==> src/rtl/cdc_pkg.sv <==
// Shared definitions for the 2-phase CDC transmitter: FSM encoding and
// the occupancy-counter width helper.
package cdc_pkg;

  typedef enum logic {
    ST_IDLE = 1'b0,
    ST_WAIT = 1'b1
  } state_t;

  // Occupancy runs 0..depth inclusive, so it needs one more code than depth.
  function automatic int level_width(input int depth);
    return $clog2(depth + 1);
  endfunction

endpackage

==> src/rtl/fifo_sync.sv <==
// Single-clock FIFO with natural-wrap pointers and an explicit count register.
// Push while full and pop while empty are ignored.
module fifo_sync
  import cdc_pkg::*;
#(
  parameter int DW = 8,
  parameter int DEPTH = 4,
  localparam int AW = $clog2(DEPTH),
  localparam int LW = level_width(DEPTH)
) (
  input  logic          clk_i,
  input  logic          rst_i,
  input  logic          push_i,
  input  logic [DW-1:0] data_i,
  input  logic          pop_i,
  output logic [DW-1:0] data_o,
  output logic          full_o,
  output logic          empty_o,
  output logic [LW-1:0] level_o
);

  logic [DW-1:0] mem [DEPTH];
  logic [AW-1:0] wr_ptr;
  logic [AW-1:0] rd_ptr;
  logic [LW-1:0] count;
  logic          do_push;
  logic          do_pop;

  assign full_o  = (count == LW'(DEPTH));
  assign empty_o = (count == '0);
  assign do_push = push_i && !full_o;
  assign do_pop  = pop_i && !empty_o;
  assign data_o  = mem[rd_ptr];
  assign level_o = count;

  always_ff @(posedge clk_i) begin
    if (rst_i) begin
      wr_ptr <= '0;
      rd_ptr <= '0;
      count  <= '0;
    end else begin
      if (do_push) wr_ptr <= wr_ptr + AW'(1);
      if (do_pop)  rd_ptr <= rd_ptr + AW'(1);
      case ({do_push, do_pop})
        2'b10:   count <= count + LW'(1);
        2'b01:   count <= count - LW'(1);
        default: count <= count;
      endcase
    end
  end

  // Storage is not reset; count and pointers define which entries are live.
  always_ff @(posedge clk_i) begin
    if (do_push) mem[wr_ptr] <= data_i;
  end

endmodule

==> src/rtl/cdc_2phase_tx.sv <==
// Source-domain end of a 2-phase req/ack/data link: buffers a stream and
// launches one req toggle per word, completing when the synced ack matches req.
module cdc_2phase_tx
  import cdc_pkg::*;
#(
  parameter int DW = 8,
  parameter int DEPTH = 4,
  parameter int SYNC_STAGES = 2,
  parameter int TIMEOUT = 0,
  localparam int LW = level_width(DEPTH)
) (
  input  logic          clk_i,
  input  logic          rst_i,
  input  logic [DW-1:0] s_data_i,
  input  logic          s_valid_i,
  output logic          s_ready_o,
  output logic          async_req_o,
  output logic [DW-1:0] async_data_o,
  input  logic          async_ack_i,
  output logic          busy_o,
  output logic [LW-1:0] level_o,
  output logic          timeout_o,
  output state_t        state_o
);

  localparam int TW = (TIMEOUT > 0) ? $clog2(TIMEOUT + 1) : 1;

  logic                   full;
  logic                   empty;
  logic [DW-1:0]          head;
  logic                   push;
  logic                   pop;
  logic [SYNC_STAGES-1:0] ack_sync;
  logic                   ack_s;
  state_t                 state;
  logic                   req_r;
  logic [DW-1:0]          data_r;
  logic [TW-1:0]          tcnt;
  logic                   tout_r;

  // Stream handshake: a word transfers on any edge where s_valid_i and
  // s_ready_o are both high; s_ready_o depends only on reset and occupancy.
  assign s_ready_o = !rst_i && !full;
  assign push      = s_valid_i && s_ready_o;
  assign pop       = (state == ST_IDLE) && !empty;

  fifo_sync #(
    .DW   (DW),
    .DEPTH(DEPTH)
  ) u_fifo (
    .clk_i  (clk_i),
    .rst_i  (rst_i),
    .push_i (push),
    .data_i (s_data_i),
    .pop_i  (pop),
    .data_o (head),
    .full_o (full),
    .empty_o(empty),
    .level_o(level_o)
  );

  always_ff @(posedge clk_i) begin
    if (rst_i) ack_sync <= '0;
    else       ack_sync <= {ack_sync[SYNC_STAGES-2:0], async_ack_i};
  end
  assign ack_s = ack_sync[SYNC_STAGES-1];

  // ack_s is only compared in WAIT, so stray ack toggles in IDLE are ignored.
  always_ff @(posedge clk_i) begin
    if (rst_i) begin
      state  <= ST_IDLE;
      req_r  <= 1'b0;
      data_r <= '0;
      tcnt   <= '0;
      tout_r <= 1'b0;
    end else begin
      case (state)
        ST_IDLE: begin
          if (!empty) begin
            data_r <= head;
            req_r  <= !req_r;
            tcnt   <= '0;
            state  <= ST_WAIT;
          end
        end
        ST_WAIT: begin
          if (ack_s == req_r) state <= ST_IDLE;
          if ((TIMEOUT > 0) && (tcnt != TW'(TIMEOUT))) begin
            tcnt <= tcnt + TW'(1);
            if (tcnt + TW'(1) == TW'(TIMEOUT)) tout_r <= 1'b1;
          end
        end
        default: state <= ST_IDLE;
      endcase
    end
  end

  assign async_req_o  = req_r;
  assign async_data_o = data_r;
  assign busy_o       = (state == ST_WAIT) || !empty;
  assign timeout_o    = (TIMEOUT > 0) ? tout_r : 1'b0;
  assign state_o      = state;

endmodule

==> config.mk <==
export PLATFORM = asap7
export DESIGN_NAME = cdc_2phase_tx
export DESIGN_NICKNAME = d
export VERILOG_FILES = /design/src/rtl/cdc_pkg.sv /design/src/rtl/fifo_sync.sv /design/src/rtl/cdc_2phase_tx.sv
export SDC_FILE = /design/constraint.sdc
export NUM_CORES = 1
export LEC_CHECK = 0
export BUFFER_PORTS_ARGS = -buffer_cell BUFx2_ASAP7_75t_R
export CORE_UTILIZATION = 30
export CORNER = WC
export CTS_CLUSTER_DIAMETER = 10
export CTS_CLUSTER_SIZE = 30
export DETAILED_ROUTE_END_ITERATION = 10
export PLACE_DENSITY_LB_ADDON = 0.3
export SETUP_SLACK_MARGIN = 10.0
export SKIP_LAST_GASP = 1
export SLEW_MARGIN = 5
export SYNTH_ARGS = -nofsm -noshare
export SYNTH_HDL_FRONTEND = slang
export SYNTH_SLANG_ARGS = --single-unit
==> constraint.sdc <==
# times in ps, capacitances in fF
create_clock -name clk_i -period 584 [get_ports clk_i]
set_clock_uncertainty 20 [all_clocks]
set_input_delay 116.8 -clock clk_i [delete_from_list [all_inputs] [get_ports clk_i]]
set_output_delay 116.8 -clock clk_i [all_outputs]
set_load 5 [all_outputs]
==> asap7_excerpts/config.mk <==
# Some lines of asap7/config.mk
# The design's config.mk overrides what is set with ?=.
export DONT_USE_CELLS          = *x1p*_ASAP7* *xp*_ASAP7*
export DONT_USE_CELLS          += SDF* ICG*
export IO_PLACER_H             ?= M4
export IO_PLACER_V             ?= M5
export MIN_ROUTING_LAYER       ?= M2
export MIN_CLK_ROUTING_LAYER   ?= M4
export MAX_ROUTING_LAYER       ?= M7
==> asap7_excerpts/tech.lef <==
# Some lines of asap7/lef/asap7_tech_1x_201209.lef
LAYER M1
  TYPE ROUTING ;
  DIRECTION VERTICAL ;
  PITCH 0.036 ;
  WIDTH 0.018 ;
END M1
LAYER M2
  TYPE ROUTING ;
  DIRECTION HORIZONTAL ;
  WIDTH 0.018 ;
  PITCH 0.045 0.036 ;
END M2
LAYER M3
  TYPE ROUTING ;
  DIRECTION VERTICAL ;
  PITCH 0.036 ;
  WIDTH 0.018 ;
END M3
LAYER M4
  TYPE ROUTING ;
  DIRECTION HORIZONTAL ;
  PITCH 0.048 ;
  WIDTH 0.024 ;
END M4
LAYER M5
  TYPE ROUTING ;
  DIRECTION VERTICAL ;
  PITCH 0.048 ;
  WIDTH 0.024 ;
END M5
LAYER M6
  TYPE ROUTING ;
  DIRECTION HORIZONTAL ;
  PITCH 0.064 ;
  WIDTH 0.032 ;
END M6
LAYER M7
  TYPE ROUTING ;
  DIRECTION VERTICAL ;
  PITCH 0.064 ;
  WIDTH 0.032 ;
  TYPE ROUTING ;
  DIRECTION VERTICAL ;
END M7
# Some lines of asap7/lef/asap7sc7p5t_28_R_1x_220121a.lef
SITE asap7sc7p5t
  CLASS CORE ;
  SIZE 0.054 BY 0.270 ;
END asap7sc7p5t
==> asap7_excerpts/setRC.tcl <==
# Some lines of asap7/setRC.tcl
# Resistance in kohm and capacitance in fF, per um of wire. Final timing uses extracted values instead.
set_layer_rc -layer M2 -resistance 4.62311E-02 -capacitance 1.84542E-01
set_layer_rc -layer M3 -resistance 3.63251E-02 -capacitance 1.53955E-01
set_layer_rc -layer M4 -resistance 2.03083E-02 -capacitance 1.89434E-01
set_layer_rc -layer M5 -resistance 1.93005E-02 -capacitance 1.71593E-01
set_layer_rc -layer M6 -resistance 1.18619E-02 -capacitance 1.76146E-01
set_layer_rc -layer M7 -resistance 1.25311E-02 -capacitance 1.47030E-01
set_wire_rc -signal -resistance 3.23151E-02 -capacitance 1.73323E-01
set_wire_rc -clock -resistance 5.13971E-02 -capacitance 1.44549E-01
==> asap7_excerpts/cells.lib <==
/* An excerpt, not the whole library; the values are those that the flow read. Cells: for some kinds
   of gate, the type with the most instances after synthesis of the first run. It also covers part
   of the worst setup path after synthesis of the first run. Some of that path's arcs have their
   delay table, in full. Where several tables fit an arc's edges, the slowest sets its delay; tables
   that set no delay on this path are left out. All files have the units and conditions of the
   first. Other cells, attributes and tables are omitted. */
/* asap7/lib/NLDM/asap7sc7p5t_AO_RVT_SS_nldm_211120.lib.gz */
library (asap7sc7p5t_AO_RVT_SS_nldm_211120) {
  delay_model : table_lookup;
  capacitive_load_unit (1,ff);
  leakage_power_unit : "1pW";
  time_unit : "1ps";
  voltage_unit : "1V";
  nom_temperature : 100;
  nom_voltage : 0.63;
  operating_conditions (PVT_0P63V_100C) {
    process : 1;
    temperature : 100;
    voltage : 0.63;
  }
  lu_table_template (delay_template_7x7_x1) {
    variable_1 : input_net_transition;
    variable_2 : total_output_net_capacitance;
  }
  cell (AOI211x1_ASAP7_75t_R) {
    area : 0.17496;
    pin (Y) {
      direction : output;
      function : "(!A1 * !B * !C) + (!A2 * !B * !C)";
      timing () {
        related_pin : "C";
        timing_sense : negative_unate;
        timing_type : combinational;
        when : "(!A1 * A2 * !B)";
        cell_rise (delay_template_7x7_x1) {
          index_1 ("5, 10, 20, 40, 80, 160, 320");
          index_2 ("0.72, 1.44, 2.88, 5.76, 11.52, 23.04, 46.08");
          values ( \
            "18.44, 25.4368, 39.2039, 66.5385, 121.077, 230.048, 447.983", \
            "19.5575, 26.5941, 40.4108, 67.7548, 122.32, 231.309, 449.265", \
            "22.0572, 29.173, 43.0138, 70.5149, 125.024, 233.908, 451.874", \
            "27.0546, 34.8074, 48.6796, 75.9091, 130.547, 239.499, 457.272", \
            "33.493, 43.4256, 59.5061, 87.507, 141.88, 250.557, 467.945", \
            "41.3218, 53.7779, 75.1241, 109.48, 165.047, 273.77, 490.706", \
            "50.2251, 66.5081, 94.2845, 138.886, 208.732, 321.462, 537.31" \
          );
        }
      }
    }
    pin (A1) {
      direction : input;
      capacitance : 0.760731;
      rise_capacitance : 0.758134;
      fall_capacitance : 0.760731;
    }
    pin (A2) {
      direction : input;
      capacitance : 0.842862;
      rise_capacitance : 0.833361;
      fall_capacitance : 0.842862;
    }
    pin (B) {
      direction : input;
      capacitance : 0.820116;
      rise_capacitance : 0.811382;
      fall_capacitance : 0.820116;
    }
    pin (C) {
      direction : input;
      capacitance : 0.904409;
      rise_capacitance : 0.904409;
      fall_capacitance : 0.901558;
    }
  }
}
/* asap7/lib/NLDM/asap7sc7p5t_INVBUF_RVT_SS_nldm_220122.lib.gz */
library (asap7sc7p5t_INVBUF_RVT_SS_nldm_211120) {
  lu_table_template (delay_template_7x7_x1) {
    variable_1 : input_net_transition;
    variable_2 : total_output_net_capacitance;
  }
  cell (BUFx2_ASAP7_75t_R) {
    area : 0.0729;
    pin (Y) {
      direction : output;
      function : "A";
      timing () {
        related_pin : "A";
        timing_sense : positive_unate;
        timing_type : combinational;
        cell_fall (delay_template_7x7_x1) {
          index_1 ("5, 10, 20, 40, 80, 160, 320");
          index_2 ("1.44, 2.88, 5.76, 11.52, 23.04, 46.08, 92.16");
          values ( \
            "27.6902, 32.3373, 40.2369, 54.6986, 82.7959, 138.678, 250.223", \
            "29.3422, 33.9744, 41.8852, 56.3616, 84.4575, 140.361, 251.908", \
            "32.9584, 37.607, 45.5072, 60.0092, 88.1342, 144.035, 255.588", \
            "39.9892, 44.6455, 52.5143, 66.8659, 94.9252, 150.788, 262.339", \
            "51.0861, 56.051, 64.2226, 78.8034, 106.827, 162.144, 273.686", \
            "65.5947, 71.0918, 79.6918, 94.6481, 122.853, 178.479, 288.892", \
            "84.2326, 90.3932, 99.7744, 115.247, 143.56, 199.475, 310.949" \
          );
        }
      }
    }
    pin (A) {
      direction : input;
      capacitance : 0.5065;
      rise_capacitance : 0.5065;
      fall_capacitance : 0.506375;
    }
  }
  cell (INVx1_ASAP7_75t_R) {
    area : 0.04374;
    leakage_power () {
      value : 707.158;
    }
    pin (Y) {
      direction : output;
      function : "!A";
    }
    pin (A) {
      direction : input;
      capacitance : 0.578766;
      rise_capacitance : 0.578766;
      fall_capacitance : 0.578112;
    }
  }
}
/* asap7/lib/NLDM/asap7sc7p5t_SEQ_RVT_SS_nldm_220123.lib */
library (asap7sc7p5t_SEQ_RVT_SS_nldm_220123) {
  cell (DFFHQNx1_ASAP7_75t_R) {
    area : 0.2916;
    leakage_power () {
      value : 3148.24;
    }
    pin (QN) {
      direction : output;
      function : "IQN";
    }
    pin (CLK) {
      direction : input;
      capacitance : 0.446638;
      rise_capacitance : 0.446567;
      fall_capacitance : 0.446638;
    }
    pin (D) {
      direction : input;
      capacitance : 0.524726;
      rise_capacitance : 0.524726;
      fall_capacitance : 0.518657;
    }
    ff (IQN,IQNN) {
      clocked_on : "CLK";
      next_state : "!D";
    }
  }
}
/* asap7/lib/NLDM/asap7sc7p5t_SIMPLE_RVT_SS_nldm_211120.lib.gz */
library (asap7sc7p5t_SIMPLE_RVT_SS_nldm_211120) {
  lu_table_template (delay_template_7x7_x1) {
    variable_1 : input_net_transition;
    variable_2 : total_output_net_capacitance;
  }
  cell (AND2x2_ASAP7_75t_R) {
    area : 0.08748;
    pin (Y) {
      direction : output;
      function : "(A * B)";
      timing () {
        related_pin : "A";
        timing_sense : positive_unate;
        timing_type : combinational;
        cell_rise (delay_template_7x7_x1) {
          index_1 ("5, 10, 20, 40, 80, 160, 320");
          index_2 ("1.44, 2.88, 5.76, 11.52, 23.04, 46.08, 92.16");
          values ( \
            "28.3316, 34.0124, 44.018, 62.8871, 99.9702, 173.82, 321.398", \
            "29.7593, 35.4373, 45.4499, 64.3206, 101.411, 175.287, 322.839", \
            "32.3821, 38.0424, 48.0519, 66.9258, 104.02, 177.899, 325.455", \
            "37.2507, 42.8406, 52.8431, 71.8235, 108.918, 182.801, 330.359", \
            "44.7784, 50.621, 60.8046, 79.8156, 116.901, 190.783, 338.347", \
            "55.4536, 61.563, 71.9783, 91.0546, 128.687, 202.33, 349.725", \
            "69.5772, 76.2501, 87.1494, 106.332, 143.554, 217.55, 365.145" \
          );
        }
      }
    }
    pin (A) {
      direction : input;
      capacitance : 0.447496;
      rise_capacitance : 0.447496;
      fall_capacitance : 0.437154;
    }
    pin (B) {
      direction : input;
      capacitance : 0.490388;
      rise_capacitance : 0.489888;
      fall_capacitance : 0.490388;
    }
  }
  cell (NAND2x1_ASAP7_75t_R) {
    area : 0.08748;
    leakage_power () {
      value : 1019.9;
    }
    pin (Y) {
      direction : output;
      function : "(!A) + (!B)";
    }
    pin (A) {
      direction : input;
      capacitance : 0.924899;
      rise_capacitance : 0.924899;
      fall_capacitance : 0.89242;
    }
    pin (B) {
      direction : input;
      capacitance : 0.924444;
      rise_capacitance : 0.924352;
      fall_capacitance : 0.924444;
    }
  }
}
## Yosys cells after proc, flatten, opt, wreduce, memory -nomap -nowiden

Memories as Yosys holds them, arrays and structs flattened. A register that Yosys moved wholly into a read port is not among the register bits.
Index checks and enable logic that the tools add are counted.

| cells by class | value |
|---|---|
| equality and inequality tests | 4 |
| mux-type cells | 6 |
| bitwise gates (word level) | 2 |
| add/sub/neg operators | 4 |
| reductions and logical operators | 13 |

Operator list:

| cell | count |
|---|---|
| 3-bit one-hot mux with 2 select lines | 1 |
| 1-bit logical AND | 5 |
| 2-bit by 1-bit adder with 2-bit output, second input constant | 2 |
| 1-bit zero test | 4 |
| 1-bit 2-to-1 mux | 4 |
| 3-bit by 1-bit adder with 3-bit output, second input constant | 1 |
| 3-bit == test, second input constant | 1 |
| 3-bit zero test | 1 |
| 3-bit by 1-bit subtractor with 3-bit output, second input constant | 1 |
| 2-bit by 1-bit == test with 1-bit output, second input constant | 1 |
| 2-bit == test, second input constant | 1 |
| 1-bit NOT | 2 |
| 1-bit one-hot mux with 2 select lines | 1 |
| 2-bit AND reduction | 1 |
| 2-bit nonzero test | 1 |
| 1-bit == test | 1 |
| 1-bit logical OR | 1 |

| storage, ports and cells | value |
|---|---|
| memories | 1 |
| bits in writable memories | 32 |
| output and inout port bits | 16 |
| bits in registers | 11 |
| word-level logic and storage cells | 36 |
| input bits | 12 |

Memory list:

| name | words | width | read ports | clocked after Yosys merged registers in | write ports | line | text |
|---|---|---|---|---|---|---|---|
| u_fifo.mem | 4 | 8 | 1 | 1 | 1 | fifo_sync.sv:22 | `logic [DW-1:0] mem [DEPTH];` |

## Logic depth before layout (Yosys ltp)

Gate-level depths: netlist of the first run.

| depth | value |
|---|---|
| depth after elaboration | 7 |
| mapped depth | 7 |
| depth with buffers taken out | 4 |

## By module

Synthesis of the first run repeated with hierarchy kept, for this count alone.

| second synthesis, totals | value |
|---|---|
| cell total of the unflattened synthesis | 291 |
| area, all modules | 37.558 sq um |

By module, submodules not included:

| module | instances | sequential area each (sq um) | cells an instance | area each (sq um) |
|---|---|---|---|---|
| fifo_sync | 1 | 11.956 | 227 | 29.087 |
| cdc_2phase_tx | 1 | 3.499 | 64 | 8.471 |

## Worst setup path before layout of the first run

No wires, ideal clock.

| timing path | value |
|---|---|
| path type | input -> register |
| start | input port rst_i |
| end | memory u_fifo.mem[0][0] |
| setup time | 28.8 ps |
| data arrival time | 331.5 ps |
| stages on the path | 5 |
| path slack | 203.7 ps |
| required time | 535.2 ps |
| buffers on the path | 2 |
| cell sequence | BUFx2 > AOI211x1 > BUFx3 > AND2x2 > AO21x1 |

| between the ends | value |
|---|---|
| word-level cells in the longest chain between the ends | 6 |

Ends and longest elaborated chain:

| item | line | text |
|---|---|---|
| start: declaration | cdc_2phase_tx.sv:13 | `input logic rst_i,` |
| 1-bit zero test | cdc_2phase_tx.sv:43 | `assign s_ready_o = !rst_i && !full;` |
| 1-bit logical AND | cdc_2phase_tx.sv:43 |  |
| 1-bit logical AND | cdc_2phase_tx.sv:44 | `assign push = s_valid_i && s_ready_o;` |
| 1-bit logical AND | fifo_sync.sv:31 | `assign do_push = push_i && !full_o;` |
| 1-bit 2-to-1 mux | fifo_sync.sv:54 | `if (do_push) mem[wr_ptr] <= data_i;` |
| 1-bit 2-to-1 mux (not written as such) | fifo_sync.sv:54 |  |
| end: declaration | fifo_sync.sv:22 |  |

Every way passes these cells.

## Final worst setup path of the first run

| timing path | value |
|---|---|
| start | register u_fifo.count[0] (netlist: u_fifo.level_o[0]) |
| end | output port busy_o |

| between the ends | value |
|---|---|
| word-level cells in the longest chain between the ends | 3 |

Ends and longest elaborated chain:

| item | line | text |
|---|---|---|
| start: declaration | fifo_sync.sv:25 | `logic [LW-1:0] count;` |
| start signal: assignment | fifo_sync.sv:45 | `2'b10: count <= count + LW'(1);` |
| start signal: assignment | fifo_sync.sv:46 | `2'b01: count <= count - LW'(1);` |
| start signal: assignment | fifo_sync.sv:47 | `default: count <= count;` |
| 3-bit zero test | fifo_sync.sv:30 | `assign empty_o = (count == '0);` |
| 1-bit zero test | cdc_2phase_tx.sv:100 | `assign busy_o = (state == ST_WAIT) \|\| !empty;` |
| 1-bit logical OR | cdc_2phase_tx.sv:100 |  |
| end: declaration | cdc_2phase_tx.sv:20 | `output logic busy_o,` |

Every way passes these cells.

## Cells and area after synthesis of the first run, for the excerpt's cell types

Cells by type:

| cell | count | total area (sq um) |
|---|---|---|
| DFFHQNx1 | 51 | 14.872 |
| INVx1 | 40 | 1.750 |
| NAND2x1 | 28 | 2.449 |
| BUFx2 | 12 | 0.875 |
| AND2x2 | 8 | 0.700 |
| AOI211x1 | 1 | 0.175 |
| types not in the excerpt (20) | 138 | 14.011 |
| all cells | 278 | 34.832 |

## Cell delays on the worst setup path before layout of the first run

No wires, ideal clock.

| start of the path | value |
|---|---|
| path type | input -> register |
| arrival at the input port | 116.8 ps |

Arcs:

| cell | arc | transitions | slew at the input (ps) | fanout | load capacitance (fF) | arc delay (ps) | output arrival (ps) |
|---|---|---|---|---|---|---|---|
| BUFx2 | A->Y | fall->fall | 0.0 | 9 | 7.77 | 43.6 | 160.4 |
| AOI211x1 | C->Y | fall->rise | 45.2 | 4 | 2.19 | 43.3 | 203.7 |
| BUFx3 | A->Y | rise->rise | 64.8 | 10 | 5.19 | 49.2 | 252.9 |
| AND2x2 | A->Y | rise->rise | 32.1 | 8 | 4.22 | 45.6 | 298.5 |
| AO21x1 | A2->Y | rise->rise | 38.5 | 1 | 0.52 | 33.0 | 331.5 |

| end of the path | value |
|---|---|
| data arrival time | 331.5 ps |
| required time | 535.2 ps |
| path slack | 203.7 ps |

==> run summary, run 1 <==
After synthesis, flip-flops and latches occupy 42.7% of the total area. The cell type with the largest total area after synthesis is DFFHQNx1. Synthesis instantiated 26 different standard cells from the library. Most frequent standard cell in the layout excluding fill and tap cells: DFFHQNx1.

The starting density of the core was 30.8%. TritonCTS built the clock tree. The run gives 38.7% as the relative contribution of combinational cells to total power.

After synthesis the cells add up to 34.8 um^2. The clock share of power is 20.1%, and the clock period minus final worst setup slack is 480 ps. Detailed routing placed a total of 280 um of wire on M3. Global routing's busiest layer: M2. The tools report the final hold slack as 35.2 ps. The run finished with clean final reports. The tools report the placed wire-length estimate after detailed placement as 472 um.

The count of mapped cells out of synthesis came out at 278. The run gives 1 as the count of warnings emitted by yosys. The wire length reported by the detailed router was 646 um. The die is 12.8 um tall. The floorplan step defined a core boundary enclosing 113 um^2. Final antenna diode count: 0. Number of nets at the end of the flow: 310.

Max-cap violations in this run came to 0. The tools report the hold violation count in the final report as 0. The M3 routing resource usage after global routing was 8.62%; the number of detailed-route iterations in the first pass was 2. Yosys attributes the largest share of cell area to DFFHQNx1 43%, NAND2x1 7.0%, AO21x1 6.5%.

Setup repair after global routing left no endpoint under its margin. For this block, the initial DRC count from the detailed router was 55. In the global route stage, M4 resource usage came out at 1.31%.

Row generation in the floorplan step produced 39 rows. The net switching power of the design is 0.117 mW, and the buffering stage count on the worst path with inverters included is 1. For this design the static power due to leakage is 453 nW.

The average wire length per cell after detail routing is 1.71 um, and the total setup violations reported at the end of the flow is 0. The wire length of the first global-routing pass is 1060 um, and the switching share of total power is 34.1%. The cell class contributing the biggest share of worst-path delay is flip-flops. The run gives 0 as the total count of max-transition violations in the final report. The worst-path maximum fanout came out at 7. The tree is rooted in a BUFx4.

The highest attainable clock frequency came out at 2080 MHz. Global routing finished with a remaining overflow of 0. For this design, the slowest cell found on the critical path is DFFHQNx1. The area added between synthesis and finish is 13.1%, and the worst endpoint required time is 447 ps. In this design, the stage delay of the slowest critical-path cell is 118 ps.

During placement, the flow inserted port buffers numbering 26. The path category of the worst min-delay check is primary input to flip-flop. Clock-pin slew was measured on the worst setup and hold paths at 44 ps. The number of hold buffers added after CTS was 0. A synthesized cell averages 0.125 um^2. The final-layout fill cell count was 562; the count of clock tree sinks was 51. Wire segments on M4 add up to 42 um in the final route.

CTS built an H-tree with a depth of 2. The synthesized design contains 51 register bits. Data arrives at the worst endpoint at 343 ps. The critical path goes through AND3x1, NAND2x1, BUFx2. The cell internal power dissipation was 0.224 mW; the maximum resistive drop on vdd was 0.00232 V. The number of nets handed over by synthesis was 290. The largest net degree at the start of global routing was 35.

The actual slew at the worst max-slew pin was 228 ps; the number of top-level design ports was 28. In the layout the commonest cells are 50 x DFFHQNx1, 40 x INVx1, 31 x BUFx2. The wire length on M2 came out at 305 um. The longest clock path from root to sink contains 2 buffers. Headroom to the max-slew limit came out at 28.8%.

In the routed layout, each cell is associated on average with a via count of 6.12. The via count of the first global-routing pass was 2152. The logs give 163 um^2 for the full die area and 87 ps for the clock latency at the later pin of the worst-skew pair. In this run, post-CTS repair resized a total of 0 instances. For this run, the total global-route usage over all layers was measured as 4.97%. At the end of routability-driven placement, the weighted congestion stood at 0.506. Across all layers, the routed design uses 2308 vias.

The count of nets left with antenna violations once routing finished came out at 0. In the final layout, the share of cells above drive strength 1 is 29.4%. Global routing consumed, on the M2 layer, 12.9% of the routing resources. Once the clock tree was built, the setup fixing pass inserted 0 buffers. The final critical path takes up 82.2% of the cycle. The share of total power dissipated in sequential elements is 41.3%. The synthesized design devotes to its leading area cell type 42.7% of total area. The run gives 0 as the post-detailed-route DRC marker count. Type of element launching the critical path: a flip-flop. The nature of the critical path endpoint is an output port. The critical path is of the flip-flop to output port type. The floorplan step set the die width to 12.8 um. The cell area power density is 8670 nW/um^2, and the setup total negative slack is 0 ps. Counting the buffers created by CTS gives 5.
[worst paths after layout]
| kind | slack [ps] | endpoint | cells after the start | startpoint |
|---|---|---|---|---|
| min reg2reg | 52 | ack_sync[1] | 1 | ack_sync[0] |
| min | 35 | ack_sync[0] | 2 | async_ack_i |
| max reg2reg | 143 | u_fifo.mem[1][5] | 5 | u_fifo.level_o[0] |
| max | 104 | busy_o | 3 | u_fifo.level_o[0] |
[power by group through the flow]
stage	combinational [mW]	clock [mW]	sequential [mW]
6_report	0.132	0.0685	0.141
5_1_grt	0.140	0.0713	0.143
4_1_cts	0.133	0.0693	0.141
3_5_place_dp	0.133	0	0.145
3_3_place_gp	0.133	0	0.145
2_1_floorplan	0.130	0	0.132
[per-stage QoR]
| stage | instances | power (mW) | cell area, um^2 | setup slack (ps) | util, % |
|---|---|---|---|---|---|
| 4_1_cts | 377 | 0.343 | 39.4 | 103 | 34.8 |
| 3_5_place_dp | 369 | 0.277 | 37.9 | 133 | 33.5 |
| 6_report | 377 | 0.342 | 39.4 | 104 | 34.8 |
| 2_1_floorplan | 278 | 0.262 | 34.8 | 204 | - |
| 5_1_grt | 377 | 0.354 | 39.4 | 93.2 | 34.8 |
| 3_3_place_gp | 369 | 0.278 | 37.9 | 137 | 33.5 |
[synth_stat cells, drive strengths merged]
master	number
AND4	17
OA211	17
TIELO	1
OR3	13
AOI21	10
NAND2	28
AND2	9
AOI211	1
INV	42
XNOR2	5
AO21	26
AND3	11
NOR2	3
AO211	1
OR4	9
BUF	19
OR2	3
DFFHQN	51
OAI21	2
OA21	10
[flip-flops by register name, indices dropped and copies added, names as in the netlist]
name,cells
ack_sync,2
state_o,1
u_fifo.rd_ptr,2
u_fifo.mem,32
u_fifo.level_o,3
async_data_o,8
async_req_o,1
u_fifo.wr_ptr,2
[metal layers]
metal  up-vias  part of all wire (%)
M1         972                     -
M2        1227                    47
M3          92                    43
M4          17                   6.5
M5           0                   2.6
M6           0                     0
M7           -                     0
[area by class of cell]
type,instances,area [um^2],area share [%]
flip-flops and latches,51,14.9,37.8
multi-input cells,165,16.5,41.8
clock buffers,7,1.39,3.52
clock inverters,1,0.117,0.296
tie cells,1,0.0437,0.111
repair buffers,32,2.35,5.96
well taps,78,2.27,5.77
inverters,42,1.88,4.77
[cell families after synthesis]
group / Yosys count / synth area share, %
xor+xnor: 5 / 2.30
flops: 51 / 42.7
buf+inv: 61 / 9.92
other cells: 1 / 0.126
compound gates: 67 / 20.3
simple gates: 93 / 24.6
Power figures use the tool's default switching activity.
==> run 2, diff against run 1 <==
==> constraint.sdc (replaced) <==
# times in ps, capacitances in fF
create_clock -name clk_i -period 500 [get_ports clk_i]
set_clock_uncertainty 20 [all_clocks]
set_input_delay 100 -clock clk_i [delete_from_list [all_inputs] [get_ports clk_i]]
set_output_delay 100 -clock clk_i [all_outputs]
set_load 5 [all_outputs]
==> run summary, run 2 (synthesis gave the netlist of run 1 again) <==
The run gives 2067 (-3.9%) as the via count of the first global-routing pass. For the number of levels the H-tree was split into, the log shows 2 (unchanged). Setup repair after global routing left no endpoint under its margin.

The count of clock tree sinks was 51 (unchanged); the number of nets at the end of the flow was 309 (-0.32%). The number of flip-flops in the largest register is 32 (unchanged). The hold violation count in the final report is 0 (unchanged), and the clock latency at the later pin of the worst-skew pair is 86 ps (about the same). The cell sitting at the root of the clock tree is a BUFx4.

The total placed instance area was 37.9 um^2 (unchanged). For the post-detailed-route DRC marker count, the log shows 0 (unchanged). The clock transition at the registers of the reported paths is 42 ps (-3 ps).

The placer's final routability congestion estimate is 0.520 (+2.6%). The cell area power density came out at 9550 nW/um^2 (+10%). Worst endpoint required time: 380 ps (-67 ps). The endpoint of the worst-slack reg-to-reg timing path was u_fifo.mem[0][0]. The placed wire-length estimate after detailed placement was 468 um (-0.76%).

The run gives 0 (unchanged) as the final antenna diode count. The reported max-cap violation count is 0 (unchanged), and the count of standard-cell rows is 39 (unchanged). The final instance area is 38.7 um^2 (-1.7%), and the total number of vias is 2332 (+1.0%). The path category of the worst min-delay check is primary input to flip-flop. The tools report the total count of max-transition violations in the final report as 0 (unchanged). By startpoint and endpoint, the worst setup path is classified as flip-flop to output port. The average wire length per cell after detail routing is 1.68 um (-2.1%). The number of buffers inserted by post-CTS setup repair is 0 (unchanged).

The via density per instance was 6.20 (+1.3%); the number of buffers inserted by hold repair at cts was 0 (unchanged). For the relative max-transition margin, the log shows 45.3% (+17 points). The register-to-register setup slack was 71 ps (-72 ps); the count of routing violations after the opening detailed-route iteration was 78 (+42%). In the layout the commonest cells are 50 x DFFHQNx1, 40 x INVx1, 29 x BUFx2. Static timing analysis puts the maximum clock frequency at 2170 MHz. The overall overflow remaining after global route was 0 (unchanged). The endpoint of the worst hold-timing path was ack_sync[0].

Largest net degree at the start of global routing: 31 (-11%). The total area of sequential cells came out at 14.9 um^2 (unchanged). In this run the most critical hold path is launched from async_ack_i.

The tools report the remaining antenna violation count as 0 (unchanged). The wire length of the first global-routing pass came out at 1010 um (-4.9%). The setup total negative slack came out at 0 ps (unchanged). The leakage power total came out at 437 nW (-3.6%). The die span in y was 12.8 um (unchanged); the hold path depth was 2 (unchanged). The starting density of the core was 30.8% (unchanged); the area added between synthesis and finish was 11.1%. TritonCTS built the clock tree.

The buffer depth of the longest clock path was 2 (unchanged). The run finished with clean final reports. The area of the core is 113 um^2 (unchanged), and the total setup violations reported at the end of the flow is 0 (unchanged).

The critical register-to-register path startpoint is u_fifo.level_o[0]. The width of the die was 12.8 um (unchanged); the clock period minus final worst setup slack was 462 ps. The most frequent standard cell in the layout excluding fill and tap cells was DFFHQNx1. The aggregate global-route resource usage is 4.78% (-0.18 points), and the wire length reported by the detailed router is 631 um (-2.3%). The number of port buffers came out at 26 (unchanged). The worst-path maximum fanout is 7 (unchanged), and the final-layout fill cell count is 597 (+6.2%). The tools report the type of element launching the critical path as a flip-flop. For the maximum resistive drop on vdd, the log shows 0.00277 V (+19%).

Full die area: 163 um^2 (unchanged). The run gives 342 ps (-2 ps) as the arrival time at the worst endpoint. The number of detailed-route iterations in the first pass is 3 (+1), and the actual slew at the worst max-slew pin is 175 ps (-52.8 ps).

The nature of the critical path endpoint was an output port. In the finished design, the share of the clock period the worst path needs comes to 92.3%. The final core area utilization is 34.2% (-0.61 points), and the fraction of layout instances using a drive strength above 1 is 29.2% (-0.24 points). The area of the multi-input gates is 16.5 um^2 (unchanged), and the post-cts sizing count is 0 (unchanged). The depth of the most critical reg-to-reg path is 5 (unchanged).

More flip-flops sit in one register than any other, and that register is u_fifo.mem. The number of top-level design ports was 28 (unchanged). TritonCTS buffer count: 5 (unchanged).
==> run 2: where the power goes <==
part | internal [mW] | switching [mW]
clock network | 0.0190 | 0.0313
logic | 0.0796 | 0.0829
registers | 0.137 | 0.0198
==> run 2: cell type report <==
cell class,count,share of cell area [%]
Clock inverter,2,0.490
Sequential cell,51,38.5
Multi-Input combinational cell,165,42.5
Timing Repair Buffer,31,6.06
Tie cell,1,0.113
Tap cell,78,5.88
Inverter,42,4.86
Clock buffer,6,1.62
==> run 2: how the worst max path moves through the flow <==
| stage | startpoint | endpoint | slack, ps | cells after the start |
|---|---|---|---|---|
| 2_1_floorplan | u_fifo.level_o[2] | u_fifo.mem[1][0] | 124 | 5 |
| 3_3_place_gp | u_fifo.level_o[0] | u_fifo.mem[0][4] | 80 | 5 |
| 3_5_place_dp | u_fifo.level_o[0] | u_fifo.mem[0][4] | 75 | 5 |
| 4_1_cts | u_fifo.level_o[0] | busy_o | 38 | 3 |
| 5_1_grt | u_fifo.level_o[0] | busy_o | 28 | 3 |
| 6_report | u_fifo.level_o[0] | busy_o | 38 | 3 |
==> run 2: worst max-delay path: stages, from the launching register on <==
cell and delay (ps):
DFFHQNx1 117, AND3x1 75, NAND2x1 20, BUFx2 45
==> run 2: metrics by stage <==
step / std cells / power, mW / setup slack [ps] / hold WS (ps)
after floorplan: 278 / 0.306 / 124 / 51.7
after global placement: 368 / 0.324 / 80.0 / 53.2
after detailed placement: 368 / 0.324 / 74.9 / 52.8
after CTS: 376 / 0.372 / 37.7 / 18.2
after global routing: 376 / 0.384 / 28.3 / 16.8
final: 376 / 0.370 / 38.4 / 20.4
==> run 2: metal layers <==
layer	track usage, %	up-vias	routed length (um)
M2	12.4	1258	304
M4	1.14	18	31
M1	-	970	-
M5	1.61	0	17
M7	0	-	0
M6	0	0	0
M3	8.38	86	277
